[config.mk]
export PLATFORM = ihp-sg13g2
export DESIGN_NAME = puf_resp_voter
export DESIGN_NICKNAME = d
export VERILOG_FILES = /design/src/rtl/puf_pkg.sv /design/src/rtl/puf_vote_cnt.sv /design/src/rtl/puf_resp_voter.sv
export SDC_FILE = /design/constraint.sdc
export NUM_CORES = 1
export LEC_CHECK = 0
export BUFFER_PORTS_ARGS = -buffer_cell sg13g2_buf_2
export CORE_MARGIN = 25
export CORE_UTILIZATION = 55
export CTS_CLUSTER_SIZE = 6
export DETAILED_ROUTE_END_ITERATION = 12
export PLACE_DENSITY = 0.79
export SLEW_MARGIN = 20
export SYNTH_ARGS = -nofsm -noshare
export SYNTH_HDL_FRONTEND = slang
export SYNTH_HIERARCHICAL = 1
export SYNTH_SLANG_ARGS = --single-unit
export TNS_END_PERCENT = 20
[constraint.sdc]
create_clock -name clk -period 1.4 [get_ports clk]
set_input_delay 0.07 -clock clk [delete_from_list [all_inputs] [get_ports clk]]
set_output_delay 0.07 -clock clk [all_outputs]
set_load 0.1 [all_outputs]
[src/rtl/puf_pkg.sv]
// Shared types and default parameters for the PUF response voter.
package puf_pkg;

    localparam int N_BITS_DEF  = 8;
    localparam int N_EVAL_DEF  = 5;
    localparam int TIMEOUT_DEF = 1024;

    typedef enum logic [2:0] {
        ST_IDLE  = 3'd0,
        ST_ARM   = 3'd1,
        ST_WAIT  = 3'd2,
        ST_ACCUM = 3'd3,
        ST_DONE  = 3'd4
    } puf_state_e;

    // Counter width able to hold the value n (0..n inclusive).
    function automatic int vote_width(input int n);
        return $clog2(n + 1);
    endfunction

endpackage

[src/rtl/puf_vote_cnt.sv]
// One bit's vote tally across repeated evaluations, with majority and unanimity decode.
module puf_vote_cnt
    import puf_pkg::*;
#(
    parameter int N_EVAL = N_EVAL_DEF
) (
    input  logic clk,
    input  logic rst,
    input  logic clr,
    input  logic en,
    input  logic vote,
    output logic majority,
    output logic unstable
);

    localparam int CW = vote_width(N_EVAL);

    logic [CW-1:0] cnt;

    always_ff @(posedge clk) begin
        if (rst || clr) begin
            cnt <= '0;
        end else if (en && vote) begin
            cnt <= cnt + CW'(1);
        end
    end

    assign majority = (cnt > CW'(N_EVAL / 2));
    assign unstable = (cnt != '0) && (cnt != CW'(N_EVAL));

endmodule

[src/rtl/puf_resp_voter.sv]
// Repeats a PUF evaluation N_EVAL times per challenge and majority-votes each response bit.
module puf_resp_voter
    import puf_pkg::*;
#(
    parameter int N_BITS  = N_BITS_DEF,
    parameter int N_EVAL  = N_EVAL_DEF,
    parameter int TIMEOUT = TIMEOUT_DEF
) (
    input  logic              clk,
    input  logic              rst,
    input  logic              start,
    input  logic [N_BITS-1:0] challenge_in,
    output logic [N_BITS-1:0] puf_challenge,
    output logic              puf_rst,
    input  logic [N_BITS-1:0] puf_resp,
    input  logic [N_BITS-1:0] puf_finish,
    output logic [N_BITS-1:0] resp_out,
    output logic              resp_valid,
    input  logic              resp_ready,
    output logic [N_BITS-1:0] unstable_mask,
    output logic              timeout_err,
    output logic              busy,
    output puf_state_e        state_dbg
);

    localparam int EW = vote_width(N_EVAL);
    localparam int TW = vote_width(TIMEOUT);

    puf_state_e    state;
    logic [EW-1:0] eval_cnt;
    logic [TW-1:0] tmo_cnt;
    logic          all_fin;
    logic          clr_votes;
    logic          accum;
    logic [N_BITS-1:0] maj_bits;
    logic [N_BITS-1:0] unst_bits;

    assign all_fin   = &puf_finish;
    assign clr_votes = (state == ST_IDLE) && start;
    assign accum     = (state == ST_ACCUM);

    always_ff @(posedge clk) begin
        if (rst) begin
            state         <= ST_IDLE;
            eval_cnt      <= '0;
            tmo_cnt       <= '0;
            puf_challenge <= '0;
            timeout_err   <= 1'b0;
        end else begin
            case (state)
                ST_IDLE: begin
                    if (start) begin
                        puf_challenge <= challenge_in;
                        eval_cnt      <= '0;
                        timeout_err   <= 1'b0;
                        state         <= ST_ARM;
                    end
                end
                ST_ARM: begin
                    tmo_cnt <= '0;
                    state   <= ST_WAIT;
                end
                ST_WAIT: begin
                    // A finish seen on the last allowed cycle still counts as a good evaluation.
                    if (all_fin) begin
                        state <= ST_ACCUM;
                    end else if (tmo_cnt == TW'(TIMEOUT - 1)) begin
                        timeout_err <= 1'b1;
                        state       <= ST_DONE;
                    end else begin
                        tmo_cnt <= tmo_cnt + TW'(1);
                    end
                end
                ST_ACCUM: begin
                    eval_cnt <= eval_cnt + EW'(1);
                    if (eval_cnt == EW'(N_EVAL - 1)) begin
                        state <= ST_DONE;
                    end else begin
                        state <= ST_ARM;
                    end
                end
                ST_DONE: begin
                    // Result handshake: the result transfers in the cycle where
                    // resp_valid and resp_ready are both high; resp_valid never drops before that.
                    if (resp_ready) begin
                        state <= ST_IDLE;
                    end
                end
                default: state <= ST_IDLE;
            endcase
        end
    end

    genvar gi;
    generate
        for (gi = 0; gi < N_BITS; gi++) begin : g_vote
            puf_vote_cnt #(
                .N_EVAL (N_EVAL)
            ) u_vote (
                .clk      (clk),
                .rst      (rst),
                .clr      (clr_votes),
                .en       (accum),
                .vote     (puf_resp[gi]),
                .majority (maj_bits[gi]),
                .unstable (unst_bits[gi])
            );
        end
    endgenerate

    // Counters are frozen in DONE, so these decodes hold steady until the handshake.
    assign resp_out      = (state == ST_DONE && !timeout_err) ? maj_bits : '0;
    assign unstable_mask = (state == ST_DONE) ? (timeout_err ? '1 : unst_bits) : '0;
    assign resp_valid    = (state == ST_DONE);
    assign puf_rst       = (state == ST_ARM);
    assign busy          = (state != ST_IDLE);
    assign state_dbg     = state;

endmodule

==> qor.txt, run 1 <==
Switching power: 695 uW
IO Count: 59
Metal4 routed WL: 135 um
Post-Route Skew: 0.00410 ns
# fillers: 451
Layout area overhead: 25.1%
Unrepaired setup endpoints after global routing: no
Mapped Cells: 325
Via count: 2,473
CP Max Fanout: 8
Sequential share of power: 65.3%
IO buf count: 58
Antenna violations before repair: 0
Tapcell count: 0
Ys Warns: 11
Routed wire length: 10,100 um
Initial detailed-routing violation count: 165
Depth of the CTS H-tree: 3
Initial Utilization: 56.8%
Global Route Usage Sum: 6.60%
Worst Hold Class: input pin to register
Post-Synthesis Cell Area: 5180 um^2
Outcome: complete, no violations
Comb pwr share: 15.9%
Share of layout cells above drive strength 1: 20.2%
Critical Path Sink Type: output pin
Reg2reg start: state_dbg[1]$_SDFFE_PP0P_
Most common cell after layout, fill and taps aside: buf_2
RR Endpoint: g_vote[1].u_vote/cnt[2]$_SDFFE_PP0P_
Grt ovf: 0
Max-fanout violation count: 0
Worst skew pair latency: 0.23 ns
Die Y: 147 um
Routability congestion estimate: 0.531
Worst path required time: 1.33 ns
Vias in the first global route: 2,555
Number of max-cap violations: 0
Final hold vios: 0
Die W: 147 um
Utilization after layout: 71.0%
Worst hold path startpoint: challenge_in[1]
# diodes: 0
Synth Register Bits: 50
Commonest cells after routing, fill and taps aside: buf_2 (58), tiehi (50), dfrbpq_1 (48)
Post-DR wirelength/cell: 21.7 um
CTS max path bufs: 2
Net Sw Frac: 22.7%
HPWL Detailed: 7920 um
Nets: 488
VDD IR-drop max: 5.11 mV
Worst-path clk slew: 0.05 ns
Worst-margin pin slew: 0.266 ns
Root Buffer Master: buf_4
# setup viols final: 0
WL Metal2: 5640 um
Seq/Total Area, Yosys: 47.3%
Period Utilization, post-route: 89.7%
Ys flop type: dfrbpq_1
Cells on worst reg2reg path: 7
Final Power: 3.07 mW
Residual DRC: 0
Largest net degree at the start of global routing: 9
# rows: 25
Internal Power: 2.37 mW
PD cells: 473 nW/um^2
End of the worst hold path: puf_challenge[1]$_SDFFE_PP0P_
R2r setup slk: 0.17 ns
Via/cell ratio: 5.32
Worst EP arrival: 1.19 ns
Netlist cell types: 34
Worst setup SP type: register
Clk pwr share: 18.7%
Mean Syn Cell Area: 15.9 um^2
Max-slew violation total from the final report: 0
Minimum clock period: 1.26 ns
CTS tree: done
Core area: 9120 um^2
Fmax: 0.796 GHz
Metal3 Wirelength: 4310 um
Global-route wire length before repair: 16,300 um
CTS buffer count: 9
Leak pwr: 194 nW
Slew headroom: 89.4%
Die ar.: 21,600 um^2
First-pass DRT Iterations: 4
Clk sink count: 50
Crit Path Category: register to output pin
Hold depth: 3
Antenna viol nets, final: 0
Top routing layer in use: Metal4
## synthesized netlist by cell type, types with 2 or more instances
| cell | instances | area share (%) |
|---|---|---|
| xor2_1 | 25 | 7.0 |
| nand3b_1 | 3 | 0.74 |
| tiehi | 9 | 1.3 |
| and4_1 | 2 | 0.56 |
| nand2_2 | 2 | 0.42 |
| mux2_1 | 2 | 0.70 |
| buf_1 | 6 | 0.84 |
| a21oi_1 | 24 | 4.2 |
| nor3_1 | 23 | 4.0 |
| nor3_2 | 10 | 3.2 |
| and3_1 | 3 | 0.74 |
| o21ai_1 | 5 | 0.88 |
| xnor2_1 | 8 | 2.2 |
| nand4_1 | 12 | 2.5 |
| nor2_1 | 35 | 4.9 |
| nand2b_1 | 11 | 1.9 |
| nand3_1 | 19 | 3.3 |
| dfrbpq_1 | 50 | 47 |
| a22oi_1 | 2 | 0.42 |
| a21o_1 | 9 | 2.2 |
| inv_1 | 10 | 1.1 |
| or3_1 | 2 | 0.49 |
| and2_1 | 9 | 1.6 |
| nand2_1 | 34 | 4.8 |
## worst max-delay path by stage
stage | start | to | slack, ns | cells after the start
final | state_dbg[0]$_SDFFE_PP0P_ | unstable_mask[7] | 0.14 | 5
after global routing | state_dbg[0]$_SDFFE_PP0P_ | resp_out[4] | 0.03 | 6
after CTS | state_dbg[0]$_SDFFE_PP0P_ | resp_out[4] | 0.03 | 6
after detailed placement | state_dbg[0]$_SDFFE_PP0P_ | resp_out[4] | 0.17 | 6
after global placement | state_dbg[0]$_SDFFE_PP0P_ | resp_out[7] | 0.25 | 5
after floorplan | state_dbg[2]$_SDFFE_PP0P_ | unstable_mask[0] | -0.07 | 3
## worst max-delay path, cell delays in order, from the launching register on
cell      delay (ns)
dfrbpq_2        0.22
nor2_1          0.10
nand2_2         0.12
buf_1           0.18
nor2_1          0.10
buf_2           0.23
## stage by stage
stage / area [um^2] / hold slack [ns] / worst slack, ns / instances / setup TNS (ns)
final: 6480 / 0.0102 / 0.144 / 465 / 0
after global routing: 6480 / 0.00271 / 0.0264 / 465 / 0
after CTS: 6450 / 0.000618 / 0.0308 / 463 / 0
after detailed placement: 6190 / 0.244 / 0.173 / 442 / 0
after global placement: 6190 / 0.242 / 0.251 / 442 / 0
after floorplan: 5480 / 0.126 / -0.0739 / 366 / -0.844
## area by class of cell
cell class	count	area (um^2)	area share, %
timing repair buffer	92	909	14.0
tie	50	363	5.60
clock buffer	10	138	2.13
sequential	50	2450	37.9
inverter	10	56.2	0.868
clock inverter	6	32.7	0.504
multi-input combinational	247	2530	39.0
## logic make-up (layout without fill, tap and decap cells)
| logic type | after synthesis | after routing | synth area share, % |
|---|---|---|---|
| simple gates | 171 | 171 | 30.7 |
| flops | 50 | 50 | 47.3 |
| compound gates | 41 | 41 | 7.99 |
| xor+xnor | 33 | 33 | 9.25 |
| buf+inv | 19 | 118 | 2.80 |
| other cells | 9 | 50 | 1.26 |
| mux | 2 | 2 | 0.701 |
## per-layer routing
layer   vias to the layer above  track usage (%)
Metal4                        0                0
Metal3                       28             9.67
Metal2                     1081             17.7
Metal5                        -                0
Metal1                     1364                -
## what timing repair did
action                                  4_1_cts  5_1_grt
pin swaps                                     0        1
setup buffers                                 0        1
gates resized for setup                       1        1
endpoints found under the hold margin         5        1
endpoints found under the setup margin        8       11
hold buffers                                  5        1
## power groups by stage
stage	Combinational [mW]	Sequential, mW	Clock, mW
2_1_floorplan	0.219	2.14	0
3_3_place_gp	0.472	2.03	0
3_5_place_dp	0.475	2.03	0
4_1_cts	0.485	2.00	0.593
5_1_grt	0.529	2.00	0.650
6_report	0.489	2.00	0.574
## sequential cells by signal (all words and copies together), names as in the netlist
signal             count
puf_challenge          8
g_vote.u_vote/cnt     24
tmo_cnt               11
state_dbg              3
eval_cnt               3
timeout_err            1
(Power assumes the default switching activity.)
==> inputs of run 2 (changes only) <==
==> constraint.sdc (replaced) <==
create_clock -name clk -period 1.2 [get_ports clk]
set_input_delay 0.06 -clock clk [delete_from_list [all_inputs] [get_ports clk]]
set_output_delay 0.06 -clock clk [all_outputs]
set_load 0.1 [all_outputs]
==> run 2 against run 1 <==
Effect of this change: clock skew rose by 0.0022 ns; sequential power rose by 17%; wire length rose by 9.4%; highest routed layer unchanged; global-route usage rose by 0.41 points; register-to-register slack got worse by 0.12 ns; count of clock-buffer cells in the layout fell by 1; clock power rose by 16%; critical path type is now register to register; sequential share of layout area fell by 2.8 points; non-clock buffer count rose by 16; worst hold slack improved by 0.015 ns; core utilization rose by 5.7 points.
==> qor.txt, run 2 (same netlist as run 1, synthesis figures left out) <==
Slowest cell on crit path: dfrbpq_1 (was buf_2)
Final hold vios: 0 (unchanged)
Post-route cell area: 7000 um^2 (was 6480 um^2)
WL Metal2: 6130 um (was 5640 um)
# fillers: 377 (was 451)
Outcome: complete, no violations (unchanged)
Largest net degree at the start of global routing: 9 (unchanged)
Reg2reg start: tmo_cnt[1]$_SDFFE_PP0P_ (was state_dbg[1]$_SDFFE_PP0P_)
RR Endpoint: state_dbg[2]$_SDFFE_PP0P_ (was g_vote[1].u_vote/cnt[2]$_SDFFE_PP0P_)
Minimum clock period: 1.15 ns
Post-Route Skew: 0.00629 ns (was 0.00410 ns)
Utilization after layout: 76.7% (was 71.0%)
CP Max Fanout: 5 (was 8)
Cells on worst reg2reg path: 7 (unchanged)
Worst EP arrival: 1.25 ns (was 1.19 ns)
Period Utilization, post-route: 95.5%
Global Route Usage Sum: 7.01% (was 6.60%)
Core area: 9120 um^2 (unchanged)
Global-route wire length before repair: 17,200 um (was 16,300 um)
# diodes: 0 (unchanged)
Worst skew pair latency: 0.24 ns (was 0.23 ns)
Most common cell after layout, fill and taps aside: buf_2 (unchanged)
Post-place instance area: 6490 um^2 (was 6190 um^2)
Placed cells: 451 (was 442)
VDD IR-drop max: 8.46 mV (was 5.11 mV)
CTS max path bufs: 2 (unchanged)
Worst setup SP type: register (unchanged)
Seq. cell area: 2450 um^2 (about the same)
Reg with most FFs: g_vote.u_vote/cnt (unchanged)
Max-slew violation total from the final report: 0 (unchanged)
Biggest regs: g_vote.u_vote/cnt: 24 flops, tmo_cnt: 11 flops, puf_challenge: 8 flops (unchanged)
Vias in the first global route: 2,650 (was 2,555)
IO Count: 59 (unchanged)
Die ar.: 21,600 um^2 (unchanged)
HPWL Detailed: 8410 um (was 7920 um)
Fmax: 0.873 GHz
Final std cells w/o fill: 480 (was 465)
Crit-path leading delay family: simple AND/OR/NAND/NOR gates (was buffers and inverters)
Grt ovf: 0 (unchanged)
TNS Setup: 0 ns (unchanged)
End of the worst hold path: timeout_err$_SDFFE_PP0P_ (was puf_challenge[1]$_SDFFE_PP0P_)
Depth of the CTS H-tree: 3 (unchanged)
Leak pwr: 187 nW (was 194 nW)
Worst path required time: 1.30 ns (was 1.33 ns)
Worst-path cell chain: nand3_1 -> nor4_2 -> nor3_2 -> buf_2 -> buf_1 -> buf_1 -> nor4_1 (was nor2_1 -> nand2_2 -> buf_1 -> nor2_1 -> buf_2)
Share of layout cells above drive strength 1: 24.6% (was 20.2%)
Number of max-cap violations: 0 (unchanged)
Max reg flops: 24 (unchanged)
Worst-path clk slew: 0.05 ns (about the same)
Routed wire length: 11,000 um (was 10,100 um)
Antenna violations before repair: 0 (unchanged)
Worst hold path startpoint: rst (was challenge_in[1])
# setup viols final: 0 (unchanged)
Critical path buffers and inverters: 3 (was 2)
Post-DR wirelength/cell: 23.0 um (was 21.7 um)
Worst Hold Class: input pin to register (unchanged)
CTS tree: done (unchanged)
Layout area overhead: 35.1% (was 25.1%)
PD cells: 516 nW/um^2 (was 473 nW/um^2)
Routability congestion estimate: 0.515 (was 0.531)
CTS buffer count: 9 (unchanged)
WHS: 0.0253 ns (was 0.0102 ns)
Initial detailed-routing violation count: 269 (was 165)
Tapcell count: 0 (unchanged)
Root Buffer Master: buf_4 (unchanged)
First-pass DRT Iterations: 4 (unchanged)
IO buf count: 58 (unchanged)
Multi-input logic area: 2570 um^2 (was 2530 um^2)
Die Y: 147 um (unchanged)
Metal4 routed WL: 585 um (was 135 um)
Max-fanout violation count: 0 (unchanged)
Clk sink count: 50 (unchanged)
Critical Path Sink Type: register (was output pin)
Via/cell ratio: 5.56 (was 5.32)
Residual DRC: 0 (unchanged)
R2r setup slk: 0.05 ns (was 0.17 ns)
Metal3 Wirelength: 4310 um (about the same)
CP startpoint: tmo_cnt[1]$_SDFFE_PP0P_ (was state_dbg[0]$_SDFFE_PP0P_)
Die W: 147 um (unchanged)
Via count: 2,667 (was 2,473)
Initial Utilization: 56.8% (unchanged)
Crit path largest cell delay: 0.23 ns (about the same)
Critical Path Most Common Cell: buf_1 (was nor2_1)
Crit Path Category: register to register (was register to output pin)
# rows: 25 (unchanged)
Unrepaired setup endpoints after global routing: yes (was no)
Antenna viol nets, final: 0 (unchanged)
Worst-margin pin slew: 0.230 ns (was 0.266 ns)
Hold depth: 2 (was 3)
Nets: 504 (was 488)
Slew headroom: 90.8% (was 89.4%)
Commonest cells after routing, fill and taps aside: buf_2 (54), tiehi (50), dfrbpq_1 (47) (was buf_2 (58), tiehi (50), dfrbpq_1 (48))
## run 2: changes by cell type in the layout (fill, tap and decap cells not counted), sizes merged
cell         delta
dlygate4sd3     +2
buf            +13
## run 2: how the worst max path moves through the flow
stage	to	slack (ns)	cells after the start
detailed placement	puf_challenge[1]$_SDFFE_PP0P_	0.02	6
global placement	tmo_cnt[3]$_SDFFE_PP0P_	0.08	6
global route	tmo_cnt[0]$_SDFFE_PP0P_	-0.07	5
floorplan	unstable_mask[0]	-0.21	3
finish	state_dbg[2]$_SDFFE_PP0P_	0.05	7
CTS	unstable_mask[7]	0.0004	6
## run 2: what timing repair did
item	in CTS	in global routing
endpoints found under the hold margin	7	1
endpoints found under the setup margin	11	54
resized for setup	4	33
hold buffers	7	1
pin swaps	0	7
setup buffers	0	6
## run 2: per-layer routing
metal   global-route usage [%]  share of wire [%]
Metal2                    19.6                 56
Metal3                    9.64                 39
Metal4                       0                5.3
Metal5                       0                  0
## run 2: cell type report
cell class / instances / share of cell area (%)
tie cells: 50 / 5.19
inverters: 10 / 0.856
clock inverters: 6 / 0.467
multi-input cells: 247 / 36.7
flip-flops and latches: 50 / 35.1
repair buffers: 108 / 19.8
clock buffers: 9 / 1.87
## run 2: per-stage QoR
stage	total power, mW	setup slack (ns)
5_1_grt	3.74	-0.0700
6_report	3.61	0.0544
4_1_cts	3.60	0.000410
2_1_floorplan	2.75	-0.210
3_5_place_dp	2.93	0.0152
3_3_place_gp	2.92	0.0835
## run 2: where the power goes
| group | internal (mW) | switching (mW) |
|---|---|---|
| clock network | 0.292 | 0.377 |
| registers | 2.31 | 0.0251 |
| logic | 0.171 | 0.439 |
==> inputs of run 3 (changes only) <==
--- a/config.mk
+++ b/config.mk
@@ -6,11 +6,15 @@
 export NUM_CORES = 1
 export LEC_CHECK = 0
 export BUFFER_PORTS_ARGS = -buffer_cell sg13g2_buf_2
+export CELL_PAD_IN_SITES_DETAIL_PLACEMENT = 0
+export CELL_PAD_IN_SITES_GLOBAL_PLACEMENT = 1
 export CORE_MARGIN = 25
-export CORE_UTILIZATION = 55
+export CORE_UTILIZATION = 44
 export CTS_CLUSTER_SIZE = 6
 export DETAILED_ROUTE_END_ITERATION = 12
-export PLACE_DENSITY = 0.79
+export PLACE_DENSITY = 0.8
+export RECOVER_POWER = 100
+export SKIP_LAST_GASP = 1
 export SLEW_MARGIN = 20
 export SYNTH_ARGS = -nofsm -noshare
 export SYNTH_HDL_FRONTEND = slang
==> run 3 against run 2 <==
Effect of this change: count of clock-buffer cells in the layout grew 1; critical path type unchanged; setup slack gained 0.0092 ns; cell count shrank 0.21%; largest cell class unchanged; wire length shrank 5.1%.
==> qor.txt, run 3 (same netlist as run 1, synthesis figures left out) <==
Minimum clock period: 1.14 ns (was 1.15 ns)
Antenna violations before repair: 0 (unchanged)
Routability congestion estimate: 0.513 (was 0.515)
Worst-path clk slew: 0.05 ns (about the same)
Die ar.: 25,100 um^2 (was 21,600 um^2)
Largest net degree at the start of global routing: 9 (unchanged)
Worst skew pair latency: 0.24 ns (about the same)
Leak pwr: 325 nW (was 187 nW)
Post-place instance area: 6500 um^2 (was 6490 um^2)
Die W: 158 um (was 147 um)
Final hold vios: 0 (unchanged)
Commonest cells after routing, fill and taps aside: tiehi (50), dfrbpq_1 (47), buf_1 (44) (was buf_2 (54), tiehi (50), dfrbpq_1 (47))
Fmax: 0.880 GHz (was 0.873 GHz)
Max reg flops: 24 (unchanged)
CTS max path bufs: 2 (unchanged)
Core area: 11,400 um^2 (was 9120 um^2)
Post-DR wirelength/cell: 21.8 um (was 23.0 um)
IO Count: 59 (unchanged)
# rows: 28 (was 25)
Nets: 502 (was 504)
Reg2reg start: state_dbg[1]$_SDFFE_PP0P_ (was tmo_cnt[1]$_SDFFE_PP0P_)
Worst EP arrival: 1.23 ns (was 1.25 ns)
Slew headroom: 82.5% (was 90.8%)
Final Power: 3.59 mW (was 3.61 mW)
Clk sink count: 50 (unchanged)
Post-Route Skew: 0.00903 ns (was 0.00629 ns)
Worst Setup Slack, final: 0.0636 ns (was 0.0544 ns)
Crit Path Category: register to register (unchanged)
Unrepaired setup endpoints after global routing: yes (unchanged)
Depth of the CTS H-tree: 3 (unchanged)
PD cells: 519 nW/um^2 (was 516 nW/um^2)
Root Buffer Master: buf_4 (unchanged)
Cells on worst reg2reg path: 7 (unchanged)
Number of max-cap violations: 0 (unchanged)
# diodes: 0 (unchanged)
Slowest cell on crit path: dfrbpq_2 (was dfrbpq_1)
Crit path largest cell delay: 0.22 ns (was 0.23 ns)
Worst Hold Class: input pin to register (unchanged)
Initial Utilization: 45.3% (was 56.8%)
HPWL Detailed: 8070 um (was 8410 um)
Routed wire length: 10,500 um (was 11,000 um)
Critical Path Sink Type: register (unchanged)
Biggest regs: g_vote.u_vote/cnt: 24 flops, tmo_cnt: 11 flops, puf_challenge: 8 flops (unchanged)
R2r setup slk: 0.06 ns (was 0.05 ns)
CTS tree: done (unchanged)
Worst setup SP type: register (unchanged)
Residual DRC: 0 (unchanged)
First-pass DRT Iterations: 4 (unchanged)
Worst-margin pin slew: 0.439 ns (was 0.230 ns)
# setup viols final: 0 (unchanged)
CP Max Fanout: 8 (was 5)
Tapcell count: 0 (unchanged)
Most common cell after layout, fill and taps aside: tiehi (was buf_2)
Max-slew violation total from the final report: 0 (unchanged)
RR Endpoint: g_vote[0].u_vote/cnt[1]$_SDFFE_PP0P_ (was state_dbg[2]$_SDFFE_PP0P_)
Period Utilization, post-route: 94.7% (was 95.5%)
Vias in the first global route: 2,780 (was 2,650)
IO buf count: 58 (unchanged)
Share of layout cells above drive strength 1: 18.2% (was 24.6%)
Reg with most FFs: g_vote.u_vote/cnt (unchanged)
Worst hold path startpoint: start (was rst)
Global Route Usage Sum: 5.70% (was 7.01%)
Antenna viol nets, final: 0 (unchanged)
VDD IR-drop max: 6.51 mV (was 8.46 mV)
Outcome: complete, no violations (unchanged)
Grt ovf: 0 (unchanged)
End of the worst hold path: state_dbg[2]$_SDFFE_PP0P_ (was timeout_err$_SDFFE_PP0P_)
Max-fanout violation count: 0 (unchanged)
Worst-path cell chain: nor2b_2 -> nand2_2 -> inv_4 -> buf_1 -> nand3_1 -> xor2_1 -> nor3_1 (was nand3_1 -> nor4_2 -> nor3_2 -> buf_2 -> buf_1 -> buf_1 -> nor4_1)
CTS buffer count: 9 (unchanged)
Post-route cell area: 6920 um^2 (was 7000 um^2)
Global-route wire length before repair: 16,600 um (was 17,200 um)
Worst slack at placement: 0.0710 ns (was 0.0152 ns)
Via count: 2,546 (was 2,667)
Via/cell ratio: 5.32 (was 5.56)
Worst path required time: 1.29 ns (was 1.30 ns)
Die Y: 158 um (was 147 um)
Hold depth: 3 (was 2)
Initial detailed-routing violation count: 139 (was 269)
Layout area overhead: 33.7% (was 35.1%)
[run 3: changes by cell type in the layout (fill, tap and decap cells not counted), moves of 3 or more]
cell    previous run  this run
and2_1             2         9
and2_2             7         0
buf_1             28        44
buf_2             54        36
nor2_1            30        33
nor2_2             6         3
nor3_1            21        25
nor3_2            12         8
[run 3: worst max path at each step]
stage,endpoint,slack (ns),start
final,g_vote[0].u_vote/cnt[1]$_SDFFE_PP0P_,0.06,state_dbg[1]$_SDFFE_PP0P_
after floorplan,unstable_mask[0],-0.21,timeout_err$_SDFFE_PP0P_
after CTS,unstable_mask[4],-0.03,state_dbg[0]$_SDFFE_PP0P_
after detailed placement,tmo_cnt[3]$_SDFFE_PP0P_,0.07,state_dbg[1]$_SDFFE_PP0P_
after global routing,tmo_cnt[9]$_SDFFE_PP0P_,-0.03,tmo_cnt[5]$_SDFFE_PP0P_
after global placement,tmo_cnt[1]$_SDFFE_PP0P_,0.1,state_dbg[1]$_SDFFE_PP0P_
[run 3: report_power, final]
| part | switching [mW] | total (mW) | internal (mW) |
|---|---|---|---|
| Combinational | 0.426 | 0.579 | 0.152 |
| Sequential | 0.0240 | 2.33 | 2.31 |
| Clock | 0.381 | 0.682 | 0.301 |
| Total | 0.831 | 3.59 | 2.76 |
[run 3: area by class of cell]
| class | count | area (um^2) |
|---|---|---|
| Multi-Input combinational cell | 247 | 2520 |
| Inverter | 10 | 61.7 |
| Fill cell | 613 | 4510 |
| Clock inverter | 6 | 32.7 |
| Tie cell | 50 | 363 |
| Clock buffer | 10 | 138 |
| Timing Repair Buffer | 106 | 1360 |
| Sequential cell | 50 | 2450 |
[run 3: metal layers]
metal   global-route usage [%]  wire length [um]  share of wire, %  vias to the layer above
Metal4                       0               147               1.4                        0
Metal3                    9.79              4870                47                       25
Metal1                       -                 -                 -                     1395
Metal5                       0                 0                 0                        -
Metal2                    13.4              5450                52                     1126
[run 3: repair_timing]
item / CTS / global route
endpoints found under the hold margin: 8 / 3
endpoints found under the setup margin: 15 / 34
hold buffers: 8 / 1
gates resized for setup: 1 / 21
setup buffers: 0 / 3
[run 3: critical path: cells and delay by family (launching register included)]
kind	cells	cell delay (ns)
DFF	1	0.22
and+or+nand+nor	4	0.47
buffers and inverters	2	0.19
xor gates and xnor gates	1	0.12
[run 3: stage by stage]
stage               hold WS, ns  utilization [%]  instances  setup TNS (ns)
global placement          0.232             56.9        451               0
global route             0.0450             60.6        479          -0.272
CTS                     0.00211             59.5        475          -0.184
floorplan                 0.116                -        366           -2.49
finish                   0.0581             60.6        479               0
detailed placement        0.235             56.9        451               0
